### src/rtl/vendo_np.sv
// Parametrised N-peso vending controller: coin credit accumulation, single-cycle
// dispense, per-peso change payout, cancel/refund and overflow rejection.
module vendo_np #(
    parameter int unsigned PRICE      = 2,
    parameter int unsigned MAX_CREDIT = 20,
    parameter int unsigned CW         = 5
) (
    input  logic          clk,
    input  logic          reset,
    input  logic          p1,
    input  logic          p5,
    input  logic          p10,
    input  logic          cancel,
    output logic          disp,
    output logic          change,
    output logic          reject,
    output logic          busy,
    output logic [CW-1:0] credit,
    output logic [1:0]    cstate
);

    localparam int unsigned SW = CW + 2;

    typedef enum logic [1:0] {
        S_IDLE    = 2'b00,
        S_COLLECT = 2'b01,
        S_VEND    = 2'b10,
        S_CHANGE  = 2'b11
    } state_t;

    state_t        r_state;
    state_t        w_next_state;
    logic [CW-1:0] r_credit;
    logic [CW-1:0] w_next_credit;
    logic          r_disp;
    logic          r_change;
    logic          r_busy;
    logic          r_reject;
    logic          w_reject;
    logic          w_coin;
    logic [SW-1:0] w_coin_val;
    logic [SW-1:0] w_base;
    logic [SW-1:0] w_sum;

    // Total coin value this cycle; IDLE treats any stale credit as zero.
    assign w_coin_val = (p1  ? SW'(1)  : SW'(0))
                      + (p5  ? SW'(5)  : SW'(0))
                      + (p10 ? SW'(10) : SW'(0));
    assign w_coin     = p1 | p5 | p10;
    assign w_base     = (r_state == S_IDLE) ? SW'(0) : SW'(r_credit);
    assign w_sum      = w_base + w_coin_val;

    always_comb begin
        w_next_state  = r_state;
        w_next_credit = r_credit;
        w_reject      = 1'b0;
        case (r_state)
            S_IDLE, S_COLLECT: begin
                w_next_credit = CW'(w_base);
                if ((r_state == S_COLLECT) && cancel) begin
                    w_next_state = S_CHANGE;
                    w_reject     = w_coin;
                end else if (w_coin) begin
                    if (w_sum <= SW'(MAX_CREDIT)) begin
                        w_next_credit = CW'(w_sum);
                        w_next_state  = (w_sum >= SW'(PRICE)) ? S_VEND : S_COLLECT;
                    end else begin
                        w_reject = 1'b1;
                    end
                end
            end
            S_VEND: begin
                w_reject = w_coin;
                if (r_credit > CW'(PRICE)) begin
                    w_next_credit = r_credit - CW'(PRICE);
                    w_next_state  = S_CHANGE;
                end else begin
                    w_next_credit = CW'(0);
                    w_next_state  = S_IDLE;
                end
            end
            S_CHANGE: begin
                w_reject = w_coin;
                if (r_credit > CW'(1)) begin
                    w_next_credit = r_credit - CW'(1);
                end else begin
                    w_next_credit = CW'(0);
                    w_next_state  = S_IDLE;
                end
            end
        endcase
    end

    // Outputs are registered from the next state so they line up with cstate.
    always_ff @(posedge clk or negedge reset) begin
        if (!reset) begin
            r_state  <= S_IDLE;
            r_credit <= CW'(0);
            r_disp   <= 1'b0;
            r_change <= 1'b0;
            r_busy   <= 1'b0;
            r_reject <= 1'b0;
        end else begin
            r_state  <= w_next_state;
            r_credit <= w_next_credit;
            r_disp   <= (w_next_state == S_VEND);
            r_change <= (w_next_state == S_CHANGE);
            r_busy   <= (w_next_state == S_VEND) || (w_next_state == S_CHANGE);
            r_reject <= w_reject;
        end
    end

    assign disp   = r_disp;
    assign change = r_change;
    assign busy   = r_busy;
    assign reject = r_reject;
    assign credit = r_credit;
    assign cstate = r_state;

endmodule

### config.mk
export PLATFORM = ihp-sg13g2
export DESIGN_NAME = vendo_np
export DESIGN_NICKNAME = d
export VERILOG_FILES = /design/src/rtl/vendo_np.sv
export SDC_FILE = /design/constraint.sdc
export NUM_CORES = 1
export LEC_CHECK = 0
export BUFFER_PORTS_ARGS = -buffer_cell sg13g2_buf_2
export CORE_ASPECT_RATIO = 0.75
export CORE_MARGIN = 35
export CORE_UTILIZATION = 40
export DETAILED_ROUTE_END_ITERATION = 8
export PLACE_DENSITY = 0.57
export SLEW_MARGIN = 15
export SYNTH_ARGS = -nofsm -noshare
export SYNTH_HDL_FRONTEND = slang
export SYNTH_SLANG_ARGS = --single-unit
### constraint.sdc
create_clock -name clk -period 4.75 [get_ports clk]
set_input_delay 0.2375 -clock clk [delete_from_list [all_inputs] [get_ports clk]]
set_output_delay 0.2375 -clock clk [all_outputs]
set_load 0.01 [all_outputs]
==> results of run 1 <==
synthesized netlist by cell type (all sizes together):
library cell / number
a21oi: 28
nor2: 21
o21ai: 20
buf: 19
nand2: 19
nor3: 12
a221oi: 11
dfrbpq: 10
a21o: 8
and2: 8
inv: 8
nand3: 7
or2: 7
nor4: 6
a22oi: 5
nand2b: 5
nor2b: 4
xnor2: 4
nand4: 3
and3: 2
or3: 2
or4: 2
mux2: 1
nand3b: 1
xor2: 1
registers in the layout (all words and copies together), names as in the netlist:
register and count:
disp 1, cstate 2, credit 5, reject 1
change 1
metrics by stage:
step | hold slack (ns) | util (%) | total power, µW | setup WS, ns | cells
after floorplan | 0.3345 | - | 600.8 | 3.211 | 214
after global placement | 0.3867 | 44.27 | 714.1 | 2.727 | 235
after detailed placement | 0.3933 | 44.27 | 716.6 | 2.611 | 235
after CTS | 0.2734 | 45.02 | 759.9 | 2.591 | 238
after global routing | 0.2721 | 45.02 | 824.0 | 2.402 | 238
final | 0.2758 | 45.02 | 765.8 | 2.529 | 238
metal layers:
metal | vias to the layer above | global-route usage (%)
Metal1 | 823 | -
Metal2 | 791 | 8.120
Metal3 | 46 | 6.365
Metal4 | 0 | 0
Metal5 | - | 0
report_power, final:
group / switching, µW / total [µW] / internal [µW]
Combinational: 328 / 524 / 196
Sequential: 26.0 / 200 / 174
Clock: 18.0 / 41.3 / 23.2
worst min path at each step:
| stage | startpoint | end | slack (ns) | cells after the start |
|---|---|---|---|---|
| 3_3_place_gp | credit[4] | credit[4] | 0.39 | 2 |
| 5_1_grt | reset | reject | 0.27 | 1 |
| 4_1_cts | reset | reject | 0.27 | 1 |
| 6_report | reset | reject | 0.28 | 1 |
| 2_1_floorplan | reset | change | 0.33 | 0 |
| 3_5_place_dp | credit[4] | credit[4] | 0.39 | 2 |
cell type report:
class | instances | area (µm²)
timing repair buffer | 40 | 319.3
multi-input combinational | 177 | 1736
fill | 382 | 3222
sequential | 10 | 489.9
clock buffer | 3 | 43.55
inverter | 8 | 48.99
kinds of logic after synthesis:
group / count (synthesis) / synth area share (%)
DFF: 10 / 19.50
buffers and inverters: 27 / 11.41
xor gates and xnor gates: 5 / 2.888
and+or+nand+nor: 99 / 35.17
AOI/OAI and AO/OA: 72 / 30.32
muxes: 1 / 0.7221
critical path, cell delays in order, from the launching register on:
cell and delay (ns):
dfrbpq_1 0.22, buf_1 0.17, buf_1 0.16, or2_2 0.15
buf_1 0.16, o21ai_1 0.08, a21o_1 0.13, o21ai_1 0.26
a21oi_2 0.13, a221oi_1 0.24, nand3_1 0.26, a22oi_1 0.13
==> run metrics, run 1 <==
status=finished clean; Fin. Hold Viols=0; RSZ-0062 raised after global routing=false; initial antenna violation count=0; die area=22390 µm²; commonest non-fill, non-tap cell in the layout=a21oi_1; final WL=6.282 mm; reg2reg end=credit[3]; Max Used Layer=Metal4; num rows=17; WP data required=4.78 ns; Final Critical Period=2.221 ns; Final Max Tran Viols=0; final net count=246; ant diodes=0; clk root buf=buf_4; post-CTS repair timing setup buffer count=0; Placer Congestion=0.4626; routed length on Metal2=2.943 mm; Synth top area share=19.50%; most frequent cells in the layout=a21oi_1 (26), buf_1 (24), nor2_1 (20), o21ai_1 (20), nand2_1 (19); Post-DP HPWL=5.189 mm; Tightest Hold Check Type=in -> async; total negative slack=0 ns; layout cell share with drive strength beyond 1=10.50%; Placed Area=2595 µm²; area grow syn2layout=4.982%; global-route wire length before repair=9.676 mm; CP Class=reg -> reg; H-tree depth=1; Critical Path End Type=flip-flop; Cell Area, Synth=2513 µm²; main area contributors after synthesis=dfrbpq_1 (19%), a21oi_1 (9.4%), o21ai_1 (7.2%); Setup violations, final=0; Leakage=0.2085 µW; Vias=1660; drt drc=0; average size of a mapped cell=11.74 µm²; routed len/inst=26.39 µm; Die H=138.6 µm; maximum VDD drop=1717 µV; Critical R2R Launch=cstate[1]; maximum clock frequency=450.2 MHz; Num CTS Buffers=3; r2r worst-path depth=11; Worst Clk Skew=0.001339 ns; clock tree buffer depth=2; Tot GR Track Use=3.583%; CP Launch Type=flip-flop; Final Cycle Share=46.76%; initial core utilization=42.88%; tap cells=0; total grt overflow=0; CTS Hold Bufs=0; Pwr Density=290.3 nW/µm²; Vias/cell=6.975; Tightest Pin Transition=0.3177 ns; slew margin rel.=87.33%; r2r setup slk=2.53 ns; DRT Pass-1 Iters=4; Mapped Nets=220; post-synthesis sequential area ratio=19.50%; max-fanout violation count=0; Reg clk slew, reported paths=0.04 ns; core region area=5861 µm²; CTS tree=built; Antenna Nets Post-Route=0; routed wl Metal3=3.147 mm; vias in the first global route=1550; CP max FO=7; 1st-iter DRT viols=134; Cell variety after synth=34; largest net degree at the start of global routing=9; Die X=161.5 µm; Syn Inst Count=214; Synth Register Bits=10; number of clock sinks=10; Worst-Skew Late Latency=0.17 ns; crit path capture=credit[3]; Metal4 WL=191 µm; post_cts resized=0; Yosys top cell by area=dfrbpq_1; max-cap violation count=0; # port buffers=16; Final Cell Area=2638 µm²; Synth Warn #=1; Worst EP arrival=2.25 ns; # IOs=17; CP startpoint=cstate[1]
Power figures use the tool's default switching activity.
==> run 2: changes to the inputs <==
PLACE_DENSITY = 0.6   (was 0.57)
clock period = 1.84 ns   (was 4.75 ns; I/O delays follow)
==> run 2 against run 1 <==
  * Wire length shrank 0.72%
  * Critical path depth shrank 1
  * Worst hold slack lost 0.18 ns
  * Total power grew to 2.7 times the previous value
  * Cell area grew 3.9%
  * Clock power grew to 2.5 times the previous value
  * Register-to-register slack lost 2.4 ns
  * First-iteration DRC count shrank 19%
  * Critical endpoint unchanged
  * Utilization grew 1.7 points
  * Global-route usage is essentially flat
==> run metrics, run 2 (synthesis gave the netlist of run 1 again) <==
share of total power in combinational logic=67.7% (-0.8 points); Placer Congestion=0.4531 (-2.1%); delay-heaviest family, CP=compound AO/OA/AOI/OAI gates; maximum VDD drop=5151 µV (+200%); clock share of power=5.1% (-0.3 points); DRT Pass-1 Iters=4 (unchanged); global-route wire length before repair=9.763 mm (+0.90%); max-fanout violation count=0 (unchanged); layout cell share with drive strength beyond 1=11.65% (+1.1 points); drt drc=0 (unchanged); Num CTS Buffers=3 (unchanged); Placed Area=2647 µm² (+2.0%); CTS Hold Bufs=0 (unchanged); final net count=257 (+4.5%); Fin. Hold Viols=0 (unchanged); Tightest Hold Check Type=in -> async; Leakage=0.2022 µW (-3.0%); commonest non-fill, non-tap cell in the layout=buf_1; CP Class=reg -> reg; core region area=5861 µm² (unchanged); slowest cell on the critical path=dfrbpq_1; Final Cycle Share=93.97% (+47 points); Setup violations, final=0 (unchanged); most frequent cells in the layout=buf_1 (33), a21oi_1 (26), nor2_1 (20), o21ai_1 (20), nand2_1 (19); # IOs=17 (unchanged); r2r worst-path depth=10 (-1); Post-DP HPWL=5.062 mm (-2.4%); num rows=17 (unchanged); Tightest Pin Transition=0.3323 ns (+0.01459 ns); Final Critical Period=1.729 ns (-0.4922 ns); total buffers and inverters traversed by the critical path=2 (-1); RSZ-0062 raised after global routing=false; largest net degree at the start of global routing=9 (unchanged); Psw=972.3 µW (+160%); final WL=6.237 mm (-0.72%); Pwr Density=740.8 nW/µm² (+160%); switch share=47.90% (-0.64 points); routed len/inst=25.05 µm (-5.1%); Pint=1057 µW (+170%); clock tree buffer depth=2 (unchanged); Die H=138.6 µm (unchanged); 1st-iter DRT viols=108 (-19%); Tot GR Track Use=3.587% (+0.0043 points); Final Cell Area=2740 µm² (+3.9%); clk root buf=buf_4; initial antenna violation count=0 (unchanged); Final Max Tran Viols=0 (unchanged); total negative slack=0 ns (unchanged); Worst-Skew Late Latency=0.17 ns (about the same); Die X=161.5 µm (unchanged); max-cap violation count=0 (unchanged); Reg clk slew, reported paths=0.04 ns (about the same); # port buffers=16 (unchanged); max reg flops=5 (unchanged); CP max FO=8 (+1); fill count=386 (+1.0%); number of clock sinks=10 (unchanged); WP data required=1.88 ns (-2.90 ns); die area=22390 µm² (unchanged); Vias/cell=6.671 (-4.4%); H-tree depth=1 (unchanged); slew margin rel.=86.75% (-0.58 points); ant diodes=0 (unchanged); CP Launch Type=flip-flop; crit-path max cell delay=0.25 ns (about the same); maximum clock frequency=578.3 MHz (+28%); tap cells=0 (unchanged); Flop pwr share=27.2% (+1.0 points); status=finished clean; stages on the worst setup path=10 (-1); crit path cell chain=buf_1 -> nand2b_1 -> nor4_1 -> a221oi_1 -> o21ai_1 -> buf_2 -> a21oi_2 -> a221oi_1 -> nand3_1 -> a22oi_1; vias in the first global route=1692 (+9.2%); Min Hold Slack=0.09982 ns (-0.1760 ns); Worst EP arrival=1.76 ns (-0.49 ns); Antenna Nets Post-Route=0 (unchanged); total grt overflow=0 (unchanged); Worst Clk Skew=0.002287 ns (+0.0009484 ns); CP most frequent cell=a221oi_1; initial core utilization=42.88% (unchanged); area grow syn2layout=9.025%; Vias=1661 (+0.060%); CTS tree=built; Critical Path End Type=flip-flop
## run 2: changes by cell type in the layout (fill, tap and decap cells not counted)
cell    change
buf_2       +2
nor3_2      +1
buf_1       +9
nor4_2      +1
nor4_1      -1
nor3_1      -1
## run 2: through the flow
step           std cells  power, µW  utilization [%]  setup WS [ns]
2_1_floorplan        214       1551                -         0.3006
3_3_place_gp         242       1897            45.17         0.1376
3_5_place_dp         242       1869            45.17        0.08478
4_1_cts              245       1978            45.91        0.07286
5_1_grt              249       2184            46.75        0.02764
6_report             249       2030            46.75         0.1109
## run 2: power by group through the flow
stage | logic (µW) | clock network [µW] | registers, µW
global route | 1520 | 112 | 556
detailed placement | 1320 | 0 | 550
CTS | 1330 | 105 | 546
floorplan | 1030 | 0 | 516
finish | 1370 | 104 | 552
global placement | 1350 | 0 | 549
## run 2: layout make-up
| cell class | instances | area [µm²] | area share [%] |
|---|---|---|---|
| flip-flops and latches | 10 | 489.9 | 17.88 |
| multi-input cells | 177 | 1755 | 64.04 |
| inverters | 8 | 48.99 | 1.788 |
| repair buffers | 51 | 402.8 | 14.70 |
| clock buffers | 3 | 43.55 | 1.589 |
## run 2: worst paths after layout
path,start,end,slack (ns)
setup / recovery,credit[1],credit[3],0.11
hold / removal,reset,credit[0],0.1
setup reg to reg,credit[1],credit[3],0.11
hold reg to reg,credit[4],credit[4],0.41
max in group asynchronous,reset,cstate[0],1.46
min in group clk,cancel,change,0.19
## run 2: routing by layer
layer   global-route usage [%]  vias to the layer above  routed length (µm)  share of wire, %
Metal1                       -                      849                   -                 -
Metal2                   7.653                      787                2995                48
Metal3                   6.629                       23                3097                50
Metal4                 0.05828                        2                 113               1.8
Metal5                 0.07862                        -                  31              0.50
## run 2: worst reg2reg max path, stage by stage (launching register included)
cell      delay, ns
dfrbpq_1       0.25
buf_1          0.16
nand2b_1       0.14
nor4_1         0.14
a221oi_1       0.08
o21ai_1        0.06
buf_2          0.13
a21oi_2        0.08
a221oi_1       0.21
nand3_1        0.23
a22oi_1        0.12
## run 2: timing repair
item                                    CTS  global route
setup buffers                             0             4
gates resized for setup                   0             2
endpoints found under the setup margin    0             4
==> run 3: changes to the inputs <==
PLACE_DENSITY = 0.57   (was 0.6)
clock period = 2.1 ns   (was 1.84 ns; I/O delays follow)
==> run 3 against run 2 <==
  * Cell count down 4.4%
  * Highest routed layer unchanged
  * Sequential share of layout area grew 0.66 points
  * Via count up 3.6%
  * Largest power group unchanged
==> run metrics, run 3 (synthesis gave the netlist of run 1 again) <==
status=finished clean; share of total power in combinational logic=67.6% (about the same); routed wl Metal3=3.083 mm (-0.45%); slew margin rel.=86.55% (-0.20 points); die area=22390 µm² (unchanged); Max Used Layer=Metal5; initial core utilization=42.88% (unchanged); Reg clk slew, reported paths=0.04 ns (about the same); total buffers and inverters traversed by the critical path=1 (-1); fill count=395 (+2.3%); most frequent cells in the layout=a21oi_1 (26), buf_1 (22), nor2_1 (20), o21ai_1 (20), nand2_1 (19); switch share=48.50% (+0.60 points); Critical Path End Type=flip-flop; Pwr Density=656.5 nW/µm² (-11%); Min Hold Slack=0.1263 ns (+0.02645 ns); CTS tree=built; clock share of power=5.5% (+0.4 points); DRT Pass-1 Iters=4 (unchanged); Vias=1720 (+3.6%); final std cells w/o fill=238 (-4.4%); Pint=892.9 µW (-16%); tap cells=0 (unchanged); crit-path max cell delay=0.28 ns (+0.03 ns); maximum VDD drop=3190 µV (-38%); Tightest Hold Check Type=in -> async; Num CTS Buffers=3 (unchanged); total grt overflow=0 (unchanged); Worst-Skew Late Latency=0.17 ns (about the same); ant diodes=0 (unchanged); layout cell share with drive strength beyond 1=11.34% (-0.30 points); dpl cells=235 (-2.9%); Worst Clk Skew=0.005175 ns (+0.002888 ns); routed length on Metal2=2.841 mm (-5.1%); routed len/inst=26.50 µm (+5.8%); Placer Congestion=0.4674 (+3.2%); Setup violations, final=0 (unchanged); num rows=17 (unchanged); Die X=161.5 µm (unchanged); Final Critical Period=1.978 ns (+0.2490 ns); number of clock sinks=10 (unchanged); area grow syn2layout=5.126%; Leakage=0.2067 µW (+2.2%); setup ws final=0.1219 ns (+0.01104 ns); Post-DP HPWL=5.173 mm (+2.2%); Tightest Pin Transition=0.3374 ns (+0.005028 ns); core region area=5861 µm² (unchanged); clock tree buffer depth=2 (unchanged); pre-CTS setup slack=0.1837 ns (+0.09888 ns); Metal4 WL=372 µm (+230%); CP Class=reg -> reg; final net count=246 (-4.3%); Final Max Tran Viols=0 (unchanged); largest net degree at the start of global routing=9 (unchanged); delay-heaviest family, CP=compound AO/OA/AOI/OAI gates; Flop pwr share=26.9% (-0.3 points); max-fanout violation count=0 (unchanged); initial antenna violation count=0 (unchanged); Vias/cell=7.227 (+8.3%); final WL=6.307 mm (+1.1%); CTS Hold Bufs=0 (unchanged); H-tree depth=1 (unchanged); WP data required=2.14 ns (+0.26 ns); clk root buf=buf_4; 1st-iter DRT viols=154 (+43%); # IOs=17 (unchanged); total negative slack=0 ns (unchanged); max-cap violation count=0 (unchanged); CP Launch Type=flip-flop; Die H=138.6 µm (unchanged); Tot GR Track Use=3.704% (+0.12 points); post-CTS repair timing setup buffer count=0 (unchanged); drt drc=0 (unchanged); maximum clock frequency=505.5 MHz (-13%); post_cts resized=0 (unchanged); max reg flops=5 (unchanged); # port buffers=16 (unchanged); Final Cell Area=2642 µm² (-3.6%); Fin. Hold Viols=0 (unchanged); slowest cell on the critical path=o21ai_1; CP max FO=8 (unchanged); Placed Area=2598 µm² (-1.9%); vias in the first global route=1660 (-1.9%); RSZ-0062 raised after global routing=false; global-route wire length before repair=10.09 mm (+3.4%); Psw=841.2 µW (-13%); commonest non-fill, non-tap cell in the layout=a21oi_1; CP most frequent cell=o21ai_1; Antenna Nets Post-Route=0 (unchanged); Final Cycle Share=94.19% (+0.22 points); crit path cell chain=buf_1 -> o21ai_1 -> xnor2_1 -> a21o_1 -> o21ai_1 -> a21oi_2 -> a221oi_1 -> nand3_1 -> a22oi_1; Worst EP arrival=2.02 ns (+0.26 ns)
## run 3: cell type report
type	count	area [µm²]	share of cell area, %
repair buffers	40	323.0	12.23
flip-flops and latches	10	489.9	18.54
multi-input cells	177	1736	65.73
inverters	8	48.99	1.854
clock buffers	3	43.55	1.648
## run 3: worst paths after layout
| kind | start | to | slack (ns) | cells past startpoint |
|---|---|---|---|---|
| setup / recovery | cstate[1] | credit[3] | 0.12 | 9 |
| hold / removal | reset | cstate[1] | 0.13 | 1 |
| setup reg to reg | cstate[1] | credit[3] | 0.12 | 9 |
| hold reg to reg | credit[4] | credit[4] | 0.44 | 2 |
| max in group asynchronous | reset | reject | 1.70 | 2 |
| min in group clk | cancel | change | 0.26 | 3 |
## run 3: through the flow
| stage | util (%) | total power (µW) |
|---|---|---|
| after floorplan | - | 1359 |
| after global placement | 44.33 | 1614 |
| after detailed placement | 44.33 | 1619 |
| after CTS | 45.08 | 1722 |
| after global routing | 45.08 | 1876 |
| final | 45.08 | 1734 |
## run 3: worst reg2reg max path, stage delays in order (launching register included)
cell and delay, ns:
dfrbpq_1 0.22, buf_1 0.19, o21ai_1 0.17, xnor2_1 0.13, a21o_1 0.11, o21ai_1 0.28
a21oi_2 0.14, a221oi_1 0.23, nand3_1 0.25, a22oi_1 0.12
## run 3: routing by layer
metal / global-route usage [%] / vias up
Metal1: - / 824
Metal2: 8.353 / 816
Metal3: 6.552 / 78
Metal4: 0.07770 / 2
Metal5: 0 / -
## run 3: power by group through the flow
stage          combinational (µW)  clock, µW  sequential [µW]
3_3_place_gp                 1150          0              463
2_1_floorplan                 906          0              452
4_1_cts                      1160       97.6              466
3_5_place_dp                 1150          0              469
5_1_grt                      1290        105              477
6_report                     1170       95.4              467
